<file path="src/rtl/reset_sequencer_if.sv">
// Request/status bundle between the reset sequencer and the control register block.
interface reset_sequencer_if #(
    parameter int unsigned NUM_OUT = 3
);
    logic               swReq;
    logic               wdogExpire;
    logic               holdReq;
    logic [NUM_OUT-1:0] rstOut;
    logic               busy;
    logic               done;
    logic [3:0]         cause;

    modport master (
        output swReq, wdogExpire, holdReq,
        input  rstOut, busy, done, cause
    );

    modport slave (
        input  swReq, wdogExpire, holdReq,
        output rstOut, busy, done, cause
    );
endinterface

</file>
<file path="src/rtl/reset_sequencer.sv">
// Stretches power-on/software/watchdog/hold reset requests and releases the
// reset outputs one by one in index order, reporting busy/done and the cause.
module reset_sequencer #(
    parameter int unsigned NUM_OUT    = 3,
    parameter int unsigned MIN_ASSERT = 16,
    parameter int unsigned STAGE_GAP  = 4
) (
    input logic              clk,
    input logic              rst,
    reset_sequencer_if.slave bus
);
    localparam int unsigned CNT_SPAN = (MIN_ASSERT > STAGE_GAP) ? MIN_ASSERT : STAGE_GAP;
    localparam int unsigned CNT_W    = $clog2(CNT_SPAN) + 1;
    localparam int unsigned IDX_W    = (NUM_OUT > 1) ? $clog2(NUM_OUT) : 1;

    localparam logic [CNT_W-1:0] CNT_MAX     = '1;
    localparam logic [CNT_W-1:0] ASSERT_LAST = CNT_W'(MIN_ASSERT - 1);
    localparam logic [CNT_W-1:0] GAP_LAST    = CNT_W'(STAGE_GAP - 1);
    localparam logic [IDX_W-1:0] IDX_LAST    = IDX_W'(NUM_OUT - 1);

    typedef enum logic [1:0] {IDLE, ASSERT, RELEASE, DONE} stateT;

    stateT              state,     stateNxt;
    logic [CNT_W-1:0]   cnt,       cntNxt;
    logic [IDX_W-1:0]   idx,       idxNxt;
    logic [NUM_OUT-1:0] rstOutQ,   rstOutNxt;
    logic               busyQ,     busyNxt;
    logic               doneQ,     doneNxt;
    logic [3:0]         causeQ,    causeNxt;

    logic [3:0] reqBits;
    logic       anyReq;
    logic       restartSeq;

    assign reqBits = {bus.holdReq, bus.wdogExpire, bus.swReq, 1'b0};
    assign anyReq  = bus.swReq | bus.wdogExpire | bus.holdReq;
    // holdReq inside ASSERT only extends the assert window; it does not restart it
    assign restartSeq = (state != IDLE) &&
                        (bus.swReq || bus.wdogExpire || (bus.holdReq && state != ASSERT));

    always_ff @(posedge clk or posedge rst) begin
        if (rst) begin
            state   <= ASSERT;
            cnt     <= '0;
            idx     <= '0;
            rstOutQ <= '1;
            busyQ   <= 1'b1;
            doneQ   <= 1'b0;
            causeQ  <= 4'b0001;
        end else begin
            state   <= stateNxt;
            cnt     <= cntNxt;
            idx     <= idxNxt;
            rstOutQ <= rstOutNxt;
            busyQ   <= busyNxt;
            doneQ   <= doneNxt;
            causeQ  <= causeNxt;
        end
    end

    always_comb begin
        stateNxt  = state;
        cntNxt    = cnt;
        idxNxt    = idx;
        rstOutNxt = rstOutQ;
        causeNxt  = causeQ;

        if (restartSeq) begin
            stateNxt  = ASSERT;
            cntNxt    = '0;
            idxNxt    = '0;
            rstOutNxt = '1;
            causeNxt  = causeQ | reqBits;
        end else begin
            case (state)
                IDLE: begin
                    if (anyReq) begin
                        stateNxt  = ASSERT;
                        cntNxt    = '0;
                        idxNxt    = '0;
                        rstOutNxt = '1;
                        causeNxt  = reqBits;
                    end
                end
                ASSERT: begin
                    causeNxt = causeQ | reqBits;
                    if (cnt >= ASSERT_LAST && !bus.holdReq) begin
                        stateNxt = RELEASE;
                        cntNxt   = '0;
                        idxNxt   = '0;
                    end else if (cnt != CNT_MAX) begin
                        cntNxt = cnt + CNT_W'(1);
                    end
                end
                RELEASE: begin
                    if (cnt == GAP_LAST) begin
                        cntNxt    = '0;
                        rstOutNxt = rstOutQ & ~(NUM_OUT'(1) << idx);
                        if (idx == IDX_LAST) begin
                            stateNxt = DONE;
                        end else begin
                            idxNxt = idx + IDX_W'(1);
                        end
                    end else begin
                        cntNxt = cnt + CNT_W'(1);
                    end
                end
                DONE: begin
                    stateNxt = IDLE;
                end
                default: begin
                    stateNxt = IDLE;
                end
            endcase
        end

        busyNxt = (stateNxt != IDLE);
        doneNxt = (stateNxt == DONE);
    end

    assign bus.rstOut = rstOutQ;
    assign bus.busy   = busyQ;
    assign bus.done   = doneQ;
    assign bus.cause  = causeQ;
endmodule

</file>
<file path="src/flat_wrapper.sv">
// flat-port wrapper written by rule: the top's interface ports become plain ports
module reset_sequencer_flat 
#(
    parameter int unsigned NUM_OUT    = 3,
    parameter int unsigned MIN_ASSERT = 16,
    parameter int unsigned STAGE_GAP  = 4
)
  (clk, rst, bus_swReq, bus_wdogExpire, bus_holdReq, bus_rstOut, bus_busy, bus_done, bus_cause);
  reset_sequencer_if #(.NUM_OUT(NUM_OUT)) bus_i ();
  input logic clk;
  input logic rst;
  input wire logic [$bits(bus_i.swReq)-1:0] bus_swReq;
  input wire logic [$bits(bus_i.wdogExpire)-1:0] bus_wdogExpire;
  input wire logic [$bits(bus_i.holdReq)-1:0] bus_holdReq;
  output wire logic [$bits(bus_i.rstOut)-1:0] bus_rstOut;
  output wire logic [$bits(bus_i.busy)-1:0] bus_busy;
  output wire logic [$bits(bus_i.done)-1:0] bus_done;
  output wire logic [$bits(bus_i.cause)-1:0] bus_cause;
  assign bus_i.swReq = bus_swReq;
  assign bus_i.wdogExpire = bus_wdogExpire;
  assign bus_i.holdReq = bus_holdReq;
  assign bus_rstOut = bus_i.rstOut;
  assign bus_busy = bus_i.busy;
  assign bus_done = bus_i.done;
  assign bus_cause = bus_i.cause;
  reset_sequencer #(.NUM_OUT(NUM_OUT), .MIN_ASSERT(MIN_ASSERT), .STAGE_GAP(STAGE_GAP)) u_core (.clk(clk), .rst(rst), .bus(bus_i));
endmodule
</file>
<file path="config.mk">
export PLATFORM = asap7
export DESIGN_NAME = reset_sequencer_flat
export DESIGN_NICKNAME = d
export VERILOG_FILES = /design/src/rtl/reset_sequencer_if.sv /design/src/rtl/reset_sequencer.sv /design/src/flat_wrapper.sv
export SDC_FILE = /design/constraint.sdc
export NUM_CORES = 1
export LEC_CHECK = 0
export ABC_AREA = 1
export BUFFER_PORTS_ARGS = -buffer_cell BUFx2_ASAP7_75t_R
export CORE_ASPECT_RATIO = 1.75
export CORE_MARGIN = 1.5
export CORE_UTILIZATION = 40
export CORNER = WC
export DETAILED_ROUTE_END_ITERATION = 16
export PLACE_DENSITY_LB_ADDON = 0.15
export REMOVE_ABC_BUFFERS = 1
export SLEW_MARGIN = 15
export SYNTH_ARGS = -nofsm -noshare
export SYNTH_HDL_FRONTEND = slang
export SYNTH_SLANG_ARGS = --single-unit
</file>
<file path="constraint.sdc">
# times in ps, capacitances in fF
create_clock -name clk -period 530 [get_ports clk]
set_input_delay 53 -clock clk [delete_from_list [all_inputs] [get_ports clk]]
set_output_delay 53 -clock clk [all_outputs]
set_load 1 [all_outputs]
</file>
==> summary.txt, run 1 <==
CTS
  – CTS Hold Buffers Added: 0
  – TritonCTS Buffers: 3
  – CTS sink count: 18
  – Clock Root Buffer: BUFx2
  – Post-CTS sizing: 0
  – Post-CTS Setup Repair Bufs: 0
  – Worst-path clk slew: 44 ps
  – TritonCTS clock tree: built
  – Skew-Pair Late Insertion Delay: 64 ps
  – H-tree lvl count: 1
  – Clock buffer depth: 2

Yosys
  – Commonest cells in the netlist: 27 x NAND2x1, 26 x INVx1, 18 x DFFASRHQNx1
  – Top post-synthesis cells by area: DFFASRHQNx1 42%, NAND2x1 15%, OAI21x1 7.2%, INVx1 7.0%, AO21x1 4.9%
  – Warnings from Yosys: 1
  – Top-count cell post-synth: NAND2x1
  – Yosys top cell area share: 42.2%
  – Yosys cell types: 17
  – Synth Instances: 126
  – FF+latch count, synth: 18
  – Mapped cell area: 16.2 sq um
  – Area leader, netlist: DFFASRHQNx1
  – Predominant post-synthesis flop cell: DFFASRHQNx1
  – Seq/Total Area, Yosys: 42.2%
  – Mapped Avg Cell Area: 0.128 sq um
  – Async set-reset flop share out of synthesis: 100%

Routing
  – Remaining DRCs: 0
  – Drt pass-1 iters: 2
  – DR vias: 990
  – WL final: 246 um
  – Post-route antenna net violation count: 0
  – Mean routed wirelength per cell: 1.12 um
  – Number of vias per cell: 4.50
  – Initial drt markers: 4

Global routing
  – Pin count of the biggest net entering global routing: 13
  – First-pass GRT wire length: 431 um
  – Number of global-route vias before repair: 981
  – Total grt overflow: 0
  – GRT Util Overall: 3.77%

Floorplan
  – Initial Utilization: 42.0%
  – Chip Height: 11.4 um
  – Core area: 38.5 sq um
  – Die Wd: 7.80 um
  – # rows: 30
  – Num ports: 14
  – Area of the die: 89.0 sq um

STA
  – Hold_ws: 13.5 ps
  – RSZ-0062 raised after global routing: no
  – Clock Skew: 5.41 ps
  – Least-Margin Pin Slew: 185 ps
  – Final Hold Vio Count: 0
  – Final Max Slew Viols: 0
  – Tmin final: 380 ps
  – Slew margin rel.: 42.1%
  – FMAX: 2630 MHz
  – Tcrit/Tclk final: 71.7%
  – Final setup viols: 0
  – Setup total negative slack: 0 ps

Hold path
  – HP Class: in -> reg

Pwr
  – Comb pwr share: 12.5%
  – Pwr Density: 2080 mW/mm^2
  – Internal power: 0.0286 mW
  – Static leakage: 200 nW
  – Clock power frac: 32.1%
  – P_sw: 0.0126 mW
  – Flop pwr share: 55.5%
  – Switch share: 30.4%
  – Max VDD drop: 0.917 mV

Placed design
  – Number of port buffers: 13
  – Hpwl dp: 223 um
  – GPL Wtd Cong: 0.499

Status
  – Status: finished, final reports clean

Critical path
  – Slowest CP cell: DFFASRHQNx1
  – Critical Path RT: 567 ps
  – Critical path buffers and inverters: 1
  – Crit end category: register
  – Critical path class: reg -> reg
  – CP Data Arrival Time: 417 ps
  – Crit-path leading delay family: flip-flops
  – Crit-path max FO: 5
  – CP peak stage delay: 129 ps
  – CP Cell Sequence: NOR2x2 > INVx4 > NOR2x2 > AOI21x1 > AOI21x1 > NAND2x1 > NAND2x1
  – Worst Setup Start Kind: register

Cells and area
  – Nets: 167
  – N_diodes: 0
  – Share of cells above drive strength 1: 23.8%
  – Layout area overhead: 23.1%
  – Layout Utilization: 51.7%

Job
  – Max cap viols: 0
==> worst paths after layout <==
| check | from | endpoint | slack, ps | cells past startpoint |
|---|---|---|---|---|
| min | bus_swReq | u_core.bus.cause[1]$_DFFE_PP0P_ | 13 | 2 |
| min in group asynchronous | rst | u_core.bus.cause[3]$_DFFE_PP0P_ | 22 | 2 |
| max | u_core.state[1]$_DFF_PP0_ | u_core.cnt[1]$_DFFE_PP0P_ | 150 | 7 |
| max in group asynchronous | rst | u_core.idx[0]$_DFFE_PP0P_ | 382 | 3 |
| max reg2reg | u_core.state[1]$_DFF_PP0_ | u_core.cnt[1]$_DFFE_PP0P_ | 150 | 7 |
| min reg2reg | u_core.bus.cause[0]$_DFFE_PP1P_ | u_core.bus.cause[0]$_DFFE_PP1P_ | 89 | 1 |
==> power by group through the flow <==
stage / clock network, mW / logic, mW / registers [mW]
after floorplan: 0 / 0.00393 / 0.0237
after global placement: 0 / 0.00518 / 0.0237
after detailed placement: 0 / 0.00521 / 0.0237
after CTS: 0.0140 / 0.00522 / 0.0230
after global routing: 0.0149 / 0.00559 / 0.0230
final: 0.0133 / 0.00516 / 0.0230
==> worst register-to-register path, stage delays in order, from the launching register on <==
cell and delay (ps):
DFFASRHQNx1 129, NOR2x2 49, INVx4 25, NOR2x2 28, AOI21x1 24, AOI21x1 53
NAND2x1 26, NAND2x1 20
==> routing by layer <==
| layer | routed length, um | track usage [%] |
|---|---|---|
| M7 | 0 | 0 |
| M6 | 0 | 0 |
| M5 | 17 | 2.13 |
| M4 | 10 | 0.850 |
| M3 | 138 | 8.32 |
| M2 | 80 | 6.82 |
==> area by class of cell <==
type                       count  area (sq um)
tap                           60          1.75
multi-input combinational     76          7.81
inverter                      31          1.47
clock buffer                   3         0.219
fill                         223          18.6
sequential                    18          6.82
timing repair buffer          14          1.02
tie                           18         0.787
==> sequential cells by signal, summed over array words and instances (netlist names) <==
name               count
u_core.bus.busy        1
u_core.state           2
u_core.bus.done        1
u_core.cnt             5
u_core.bus.rstOut      3
u_core.idx             2
u_core.bus.cause       4
==> stage by stage <==
step	worst slack (ps)	total power, mW	std cells	cell area (sq um)
floorplan	179	0.0276	143	16.9
global placement	153	0.0289	217	19.7
detailed placement	150	0.0289	217	19.7
CTS	146	0.0422	220	19.9
global route	136	0.0435	220	19.9
finish	150	0.0414	220	19.9
==> cell families (layout without fill, tap and decap cells) <==
kind of cell | Yosys count | after routing | synth area share (%)
buf+inv | 31 | 48 | 9.12
compound gates | 26 | 26 | 17.1
flops | 18 | 18 | 42.2
other cells | 1 | 18 | 0.271
xor+xnor | 3 | 3 | 2.98
simple gates | 47 | 47 | 28.3
==> placed cells by master (no fill, tap or decap), drive strengths merged <==
master	instances
OA21	1
NOR2	12
XOR2	3
OAI21	10
TIEHI	18
DFFASRHQN	18
BUF	17
INV	31
AND2	5
AOI21	6
NAND2	30
AO21	9
Note: power is estimated with default switching activity, not from simulation.
==> inputs of run 2 (changes only) <==
==> constraint.sdc (replaced) <==
# times in ps, capacitances in fF
create_clock -name clk -period 370 [get_ports clk]
set_input_delay 37 -clock clk [delete_from_list [all_inputs] [get_ports clk]]
set_output_delay 37 -clock clk [all_outputs]
set_load 1 [all_outputs]
==> run 2 against run 1 <==
  * Final area increased by 6.7%
  * Critical endpoint is now u_core.cnt[0]$_DFFE_PP0P_
  * Sequential share of layout area decreased by 2.1 points
  * Flip-flop and latch count unchanged
  * Final cell count increased by 6.4%
  * Sequential power increased by 42%
  * Largest cell class unchanged
  * Critical path depth unchanged
==> summary.txt, run 2 (synthesis gave the netlist of run 1 again) <==
Critical path
  – Crit end category: register (unchanged)
  – Crit-path max FO: 5 (unchanged)
  – Most common cell on crit path: NAND2x1
  – Critical Path RT: 411 ps (was 567 ps)
  – CP peak stage delay: 117 ps (was 129 ps)
  – Critical path class: reg -> reg (unchanged)
  – Worst Setup Start Kind: register (unchanged)
  – CP Data Arrival Time: 397 ps (was 417 ps)
  – CP Cell Sequence: NOR2x1 > NAND2x1 > NOR2x1 > NAND2x1 > OAI21x1 > NAND2x1 > NAND2x1 (was NOR2x2 > INVx4 > NOR2x2 > AOI21x1 > AOI21x1 > NAND2x1 > NAND2x1)
  – Slowest CP cell: DFFASRHQNx1 (unchanged)

Status
  – Status: finished, final reports clean (unchanged)

STA
  – FMAX: 2810 MHz (was 2630 MHz)
  – Slew margin rel.: 38.7% (was 42.1%)
  – Final Max Slew Viols: 0 (unchanged)
  – Hold_ws: 4.71 ps (was 13.5 ps)
  – Tcrit/Tclk final: 96.0% (was 71.7%)
  – RSZ-0062 raised after global routing: no (unchanged)
  – Tmin final: 355 ps (was 380 ps)
  – Setup total negative slack: 0 ps (unchanged)
  – Least-Margin Pin Slew: 196 ps (was 185 ps)
  – Final Hold Vio Count: 0 (unchanged)
  – Final setup viols: 0 (unchanged)
  – Clock Skew: 5.89 ps (was 5.41 ps)

Global routing
  – First-pass GRT wire length: 483 um (was 431 um)
  – Total grt overflow: 0 (unchanged)
  – GRT Util Overall: 4.11% (was 3.77%)
  – Pin count of the biggest net entering global routing: 14 (was 13)
  – Number of global-route vias before repair: 1154 (was 981)

CTS
  – Clock buffer depth: 2 (unchanged)
  – TritonCTS Buffers: 3 (unchanged)
  – Skew-Pair Late Insertion Delay: 67 ps (was 64 ps)
  – TritonCTS clock tree: built (unchanged)
  – CTS sink count: 18 (unchanged)
  – H-tree lvl count: 1 (unchanged)
  – Worst-path clk slew: 50 ps (was 44 ps)
  – Clock Root Buffer: BUFx2 (unchanged)

Routing
  – Number of vias per cell: 4.52 (was 4.50)
  – DR vias: 1057 (was 990)
  – WL final: 267 um (was 246 um)
  – Post-route antenna net violation count: 0 (unchanged)
  – Remaining DRCs: 0 (unchanged)
  – Mean routed wirelength per cell: 1.14 um (was 1.12 um)
  – Drt pass-1 iters: 2 (unchanged)
  – Initial drt markers: 11 (was 4)

Cells and area
  – Share of cells above drive strength 1: 31.0% (was 23.8%)
  – Fillers: 237 (was 223)
  – Max reg flops: 5 (unchanged)
  – N_diodes: 0 (unchanged)
  – Multi-input gate area: 7.93 sq um (was 7.81 sq um)
  – Most frequent cells in the layout: 29 x BUFx2, 26 x INVx1, 26 x NAND2x1, 18 x DFFASRHQNx1, 18 x TIEHIx1 (was 27 x NAND2x1, 26 x INVx1, 18 x DFFASRHQNx1, 18 x TIEHIx1, 17 x BUFx2)
  – Reg area: 6.82 sq um (unchanged)
  – Most flops, register: u_core.cnt (unchanged)
  – Most common cell after layout, fill and taps aside: BUFx2 (was NAND2x1)
  – Nets: 180 (was 167)
  – Layout area overhead: 31.3% (was 23.1%)

Placed design
  – Hpwl dp: 231 um (was 223 um)
  – GPL Wtd Cong: 0.536 (was 0.499)
  – Number of port buffers: 13 (unchanged)

Pwr
  – Pwr Density: 3250 mW/mm^2 (was 2080 mW/mm^2)
  – Max VDD drop: 1.86 mV (was 0.917 mV)
  – Static leakage: 230 nW (was 200 nW)
  – Power consumption: 0.0688 mW (was 0.0414 mW)

Floorplan
  – Area of the die: 89.0 sq um (unchanged)
  – # rows: 30 (unchanged)
  – Num ports: 14 (unchanged)
  – Initial Utilization: 42.0% (unchanged)
  – Core area: 38.5 sq um (unchanged)
  – Chip Height: 11.4 um (unchanged)
  – Die Wd: 7.80 um (unchanged)

Job
  – Max cap viols: 0 (unchanged)

Hold path
  – HP Class: in -> async (was in -> reg)
[run 2: cell count changes in the layout (fill, tap and decap cells not counted), sizes merged]
cell,previous run,this run
BUF,17,31
[run 2: per-layer routing]
layer,global-route usage (%),up-vias,wire (um)
M5,1.55,0,11
M1,-,449,-
M4,0.850,14,9
M7,0,-,0
M3,10.1,27,165
M2,6.94,567,81
M6,0,0,0
[run 2: cell type report]
class                      instances  area share, %
multi-input combinational         76           37.4
tap                               60           8.25
clock buffer                       4           1.86
inverter                          31           7.01
sequential                        18           32.2
timing repair buffer              27           9.62
tie                               18           3.71
[run 2: worst max-delay path, delay by kind of cell, from the launching register on]
kind	cells	cell delay [ps]
DFF	1	117
and+or+nand+nor	6	162
AOI/OAI and AO/OA	1	50
[run 2: report_power, final]
group | internal [mW] | switching [mW]
logic | 0.00267 | 0.00551
registers | 0.0323 | 0.000370
clock network | 0.0136 | 0.0142
total | 0.0486 | 0.0201
[run 2: final timing paths]
check / start / end / slack (ps) / depth (start not counted)
setup reg to reg: u_core.cnt[3]$_DFFE_PP0P_ / u_core.cnt[0]$_DFFE_PP0P_ / 15 / 7
hold reg to reg: u_core.bus.cause[0]$_DFFE_PP1P_ / u_core.bus.cause[0]$_DFFE_PP1P_ / 87 / 1
setup / recovery: u_core.cnt[3]$_DFFE_PP0P_ / u_core.cnt[0]$_DFFE_PP0P_ / 15 / 7
min in group clk: bus_swReq / u_core.bus.cause[1]$_DFFE_PP0P_ / 19 / 3
max in group asynchronous: rst / u_core.cnt[2]$_DFFE_PP0P_ / 237 / 3
hold / removal: rst / u_core.bus.cause[3]$_DFFE_PP0P_ / 5 / 2
[run 2: timing repair]
action / CTS / global route
hold endpoints to repair: 3 / 0
resized for setup: 0 / 3
hold buffers: 3 / 0
endpoints found under the setup margin: 0 / 7
setup buffers: 0 / 1
[run 2: per-stage QoR]
| step | cells | cell area (sq um) | setup slack (ps) | utilization [%] |
|---|---|---|---|---|
| 2_1_floorplan | 143 | 16.9 | 19.1 | - |
| 3_3_place_gp | 226 | 20.3 | 12.9 | 52.8 |
| 3_5_place_dp | 226 | 20.3 | 11.6 | 52.8 |
| 4_1_cts | 233 | 20.9 | 1.86 | 54.4 |
| 5_1_grt | 234 | 21.2 | 1.08 | 55.1 |
| 6_report | 234 | 21.2 | 14.6 | 55.1 |
==> inputs of run 3 (changes only) <==
--- a/config.mk
+++ b/config.mk
@@ -7,11 +7,13 @@
 export LEC_CHECK = 0
 export ABC_AREA = 1
 export BUFFER_PORTS_ARGS = -buffer_cell BUFx2_ASAP7_75t_R
+export CAP_MARGIN = 15
 export CORE_ASPECT_RATIO = 1.75
 export CORE_MARGIN = 1.5
 export CORE_UTILIZATION = 40
 export CORNER = WC
 export DETAILED_ROUTE_END_ITERATION = 16
+export HOLD_SLACK_MARGIN = 8.0
 export PLACE_DENSITY_LB_ADDON = 0.15
 export REMOVE_ABC_BUFFERS = 1
 export SLEW_MARGIN = 15
==> run 3 against run 2 <==
  * Non-clock buffer count increased by 1
  * First-iteration DRC count decreased by 9.1%
  * Critical path depth is the same
  * Count of clock-buffer cells in the layout unchanged
  * Utilization rose by 0.19 points
  * Critical path type unchanged
  * Critical endpoint unchanged
  * Largest cell class unchanged
==> summary.txt, run 3 (synthesis gave the netlist of run 1 again) <==
Pwr
  – Clock power frac: 40.2% (was 40.4%)
  – Flop pwr share: 47.5% (about the same)
  – P_sw: 0.0200 mW (was 0.0201 mW)
  – Switch share: 29.0% (was 29.1%)
  – Internal power: 0.0487 mW (was 0.0486 mW)
  – Max VDD drop: 1.86 mV (about the same)
  – Static leakage: 231 nW (was 230 nW)
  – Comb pwr share: 12.3% (was 12.1%)
  – Pwr Density: 3240 mW/mm^2 (was 3250 mW/mm^2)

CTS
  – TritonCTS Buffers: 3 (unchanged)
  – Clock Root Buffer: BUFx2 (unchanged)
  – Clock buffer depth: 2 (unchanged)
  – TritonCTS clock tree: built (unchanged)
  – CTS sink count: 18 (unchanged)
  – H-tree lvl count: 1 (unchanged)
  – Worst-path clk slew: 50 ps (about the same)
  – Skew-Pair Late Insertion Delay: 66 ps (was 67 ps)

Floorplan
  – Chip Height: 11.4 um (unchanged)
  – # rows: 30 (unchanged)
  – Area of the die: 89.0 sq um (unchanged)
  – Initial Utilization: 42.0% (unchanged)
  – Core area: 38.5 sq um (unchanged)
  – Num ports: 14 (unchanged)
  – Die Wd: 7.80 um (unchanged)

Cells and area
  – Layout Utilization: 55.3% (was 55.1%)
  – Most common cell after layout, fill and taps aside: BUFx2 (unchanged)
  – Fillers: 239 (was 237)
  – Nets: 181 (was 180)
  – Most frequent cells in the layout: 30 x BUFx2, 26 x INVx1, 26 x NAND2x1, 18 x DFFASRHQNx1, 18 x TIEHIx1 (was 29 x BUFx2, 26 x INVx1, 26 x NAND2x1, 18 x DFFASRHQNx1, 18 x TIEHIx1)
  – Layout area overhead: 31.8% (was 31.3%)
  – Max reg flops: 5 (unchanged)
  – Reg area: 6.82 sq um (unchanged)
  – N_diodes: 0 (unchanged)
  – Most flops, register: u_core.cnt (unchanged)
  – Multi-input gate area: 7.93 sq um (unchanged)
  – Share of cells above drive strength 1: 31.4% (was 31.0%)

Global routing
  – Number of global-route vias before repair: 1158 (was 1154)
  – First-pass GRT wire length: 486 um (was 483 um)
  – GRT Util Overall: 4.11% (about the same)
  – Pin count of the biggest net entering global routing: 14 (unchanged)
  – Total grt overflow: 0 (unchanged)

STA
  – Clock Skew: 5.52 ps (was 5.89 ps)
  – Final Max Slew Viols: 0 (unchanged)
  – Final worst setup slack: 15.3 ps (was 14.6 ps)
  – Tmin final: 355 ps (about the same)
  – Final Hold Vio Count: 0 (unchanged)
  – Least-Margin Pin Slew: 196 ps (about the same)
  – Setup total negative slack: 0 ps (unchanged)
  – Tcrit/Tclk final: 95.9% (was 96.0%)
  – RSZ-0062 raised after global routing: no (unchanged)
  – Hold_ws: 20.0 ps (was 4.71 ps)
  – FMAX: 2820 MHz (was 2810 MHz)
  – Final setup viols: 0 (unchanged)
  – Slew margin rel.: 38.7% (about the same)

Routing
  – M2 wire length: 81 um (unchanged)
  – Initial drt markers: 10 (was 11)
  – Number of vias per cell: 4.50 (was 4.52)
  – DR top layer: M5 (unchanged)
  – Post-route antenna net violation count: 0 (unchanged)
  – M4 wirelength from detailed routing: 10 um (was 9 um)
  – Remaining DRCs: 0 (unchanged)
  – M3 Routed Length: 166 um (was 165 um)
  – Drt pass-1 iters: 2 (unchanged)
  – DR vias: 1058 (was 1057)
  – Mean routed wirelength per cell: 1.14 um (about the same)
  – WL final: 267 um (unchanged)

Job
  – Max cap viols: 0 (unchanged)

Critical path
  – Crit end category: register (unchanged)
  – CP Data Arrival Time: 395 ps (was 397 ps)
  – CP Cell Sequence: NOR2x1 > NAND2x1 > NOR2x1 > NAND2x1 > OAI21x1 > NAND2x1 > NAND2x1 (unchanged)
  – Most common cell on crit path: NAND2x1 (unchanged)
  – Worst Setup Start Kind: register (unchanged)
  – Slowest CP cell: DFFASRHQNx1 (unchanged)
  – Crit-path max FO: 5 (unchanged)
  – Crit-path leading delay family: simple AND/OR/NAND/NOR gates (unchanged)
  – Critical Path RT: 411 ps (about the same)
  – Critical path buffers and inverters: 0 (unchanged)
  – Critical path class: reg -> reg (unchanged)
  – CP peak stage delay: 117 ps (about the same)

Hold path
  – HP Class: in -> reg (was in -> async)

Placed design
  – Setup slack after placement: 11.6 ps (unchanged)
  – Number of port buffers: 13 (unchanged)
  – GPL Wtd Cong: 0.536 (unchanged)
  – Hpwl dp: 231 um (unchanged)

Status
  – Status: finished, final reports clean (unchanged)
[run 3: cell types whose count changed in the layout (fill, tap and decap cells not counted)]
cell and delta:
BUFx2 +1
[run 3: power groups by stage]
stage / clock network, mW / logic (mW) / registers [mW]
global route: 0.0293 / 0.00916 / 0.0327
finish: 0.0277 / 0.00850 / 0.0327
CTS: 0.0281 / 0.00849 / 0.0327
floorplan: 0 / 0.00556 / 0.0339
global placement: 0 / 0.00778 / 0.0338
detailed placement: 0 / 0.00793 / 0.0338
[run 3: final timing paths]
kind	start	to	slack, ps	cells after the start
worst max-delay path	u_core.cnt[3]$_DFFE_PP0P_	u_core.cnt[0]$_DFFE_PP0P_	15	7
worst min-delay path	bus_swReq	u_core.bus.cause[1]$_DFFE_PP0P_	20	3
worst max register to register	u_core.cnt[3]$_DFFE_PP0P_	u_core.cnt[0]$_DFFE_PP0P_	15	7
worst min register to register	u_core.bus.cause[0]$_DFFE_PP1P_	u_core.bus.cause[0]$_DFFE_PP1P_	87	1
max in group asynchronous	rst	u_core.cnt[2]$_DFFE_PP0P_	210	4
min in group asynchronous	rst	u_core.bus.cause[3]$_DFFE_PP0P_	32	3
[run 3: per-layer routing]
metal  track usage [%]  up-vias
M7                   0        -
M6                   0        0
M5                1.46        0
M4               0.850       14
M3                10.1       27
M2                6.98      566
M1                   -      451
[run 3: worst min-delay path, delay by kind of cell]
| family | cells | cell delay (ps) |
|---|---|---|
| buffers and inverters | 2 | 53 |
| AOI/OAI and AO/OA | 1 | 27 |
[run 3: final cells by class]
cell class	instances	share of cell area, %
inverters	31	6.99
multi-input cells	76	37.3
clock buffers	4	1.85
tie cells	18	3.70
well taps	60	8.22
flip-flops and latches	18	32.1
repair buffers	28	9.93
[run 3: through the flow]
stage	power [mW]	instance area, sq um	std cells
global placement	0.0416	20.3	226
global route	0.0712	21.3	235
finish	0.0689	21.3	235
detailed placement	0.0417	20.3	226
floorplan	0.0395	16.9	143
CTS	0.0693	21.0	234
[run 3: what timing repair did]
| item | 4_1_cts | 5_1_grt |
|---|---|---|
| hold buffers | 4 | 0 |
| hold endpoints to repair | 4 | 0 |
| endpoints found under the setup margin | 0 | 7 |
| setup buffers | 0 | 1 |
| gates resized for setup | 0 | 3 |
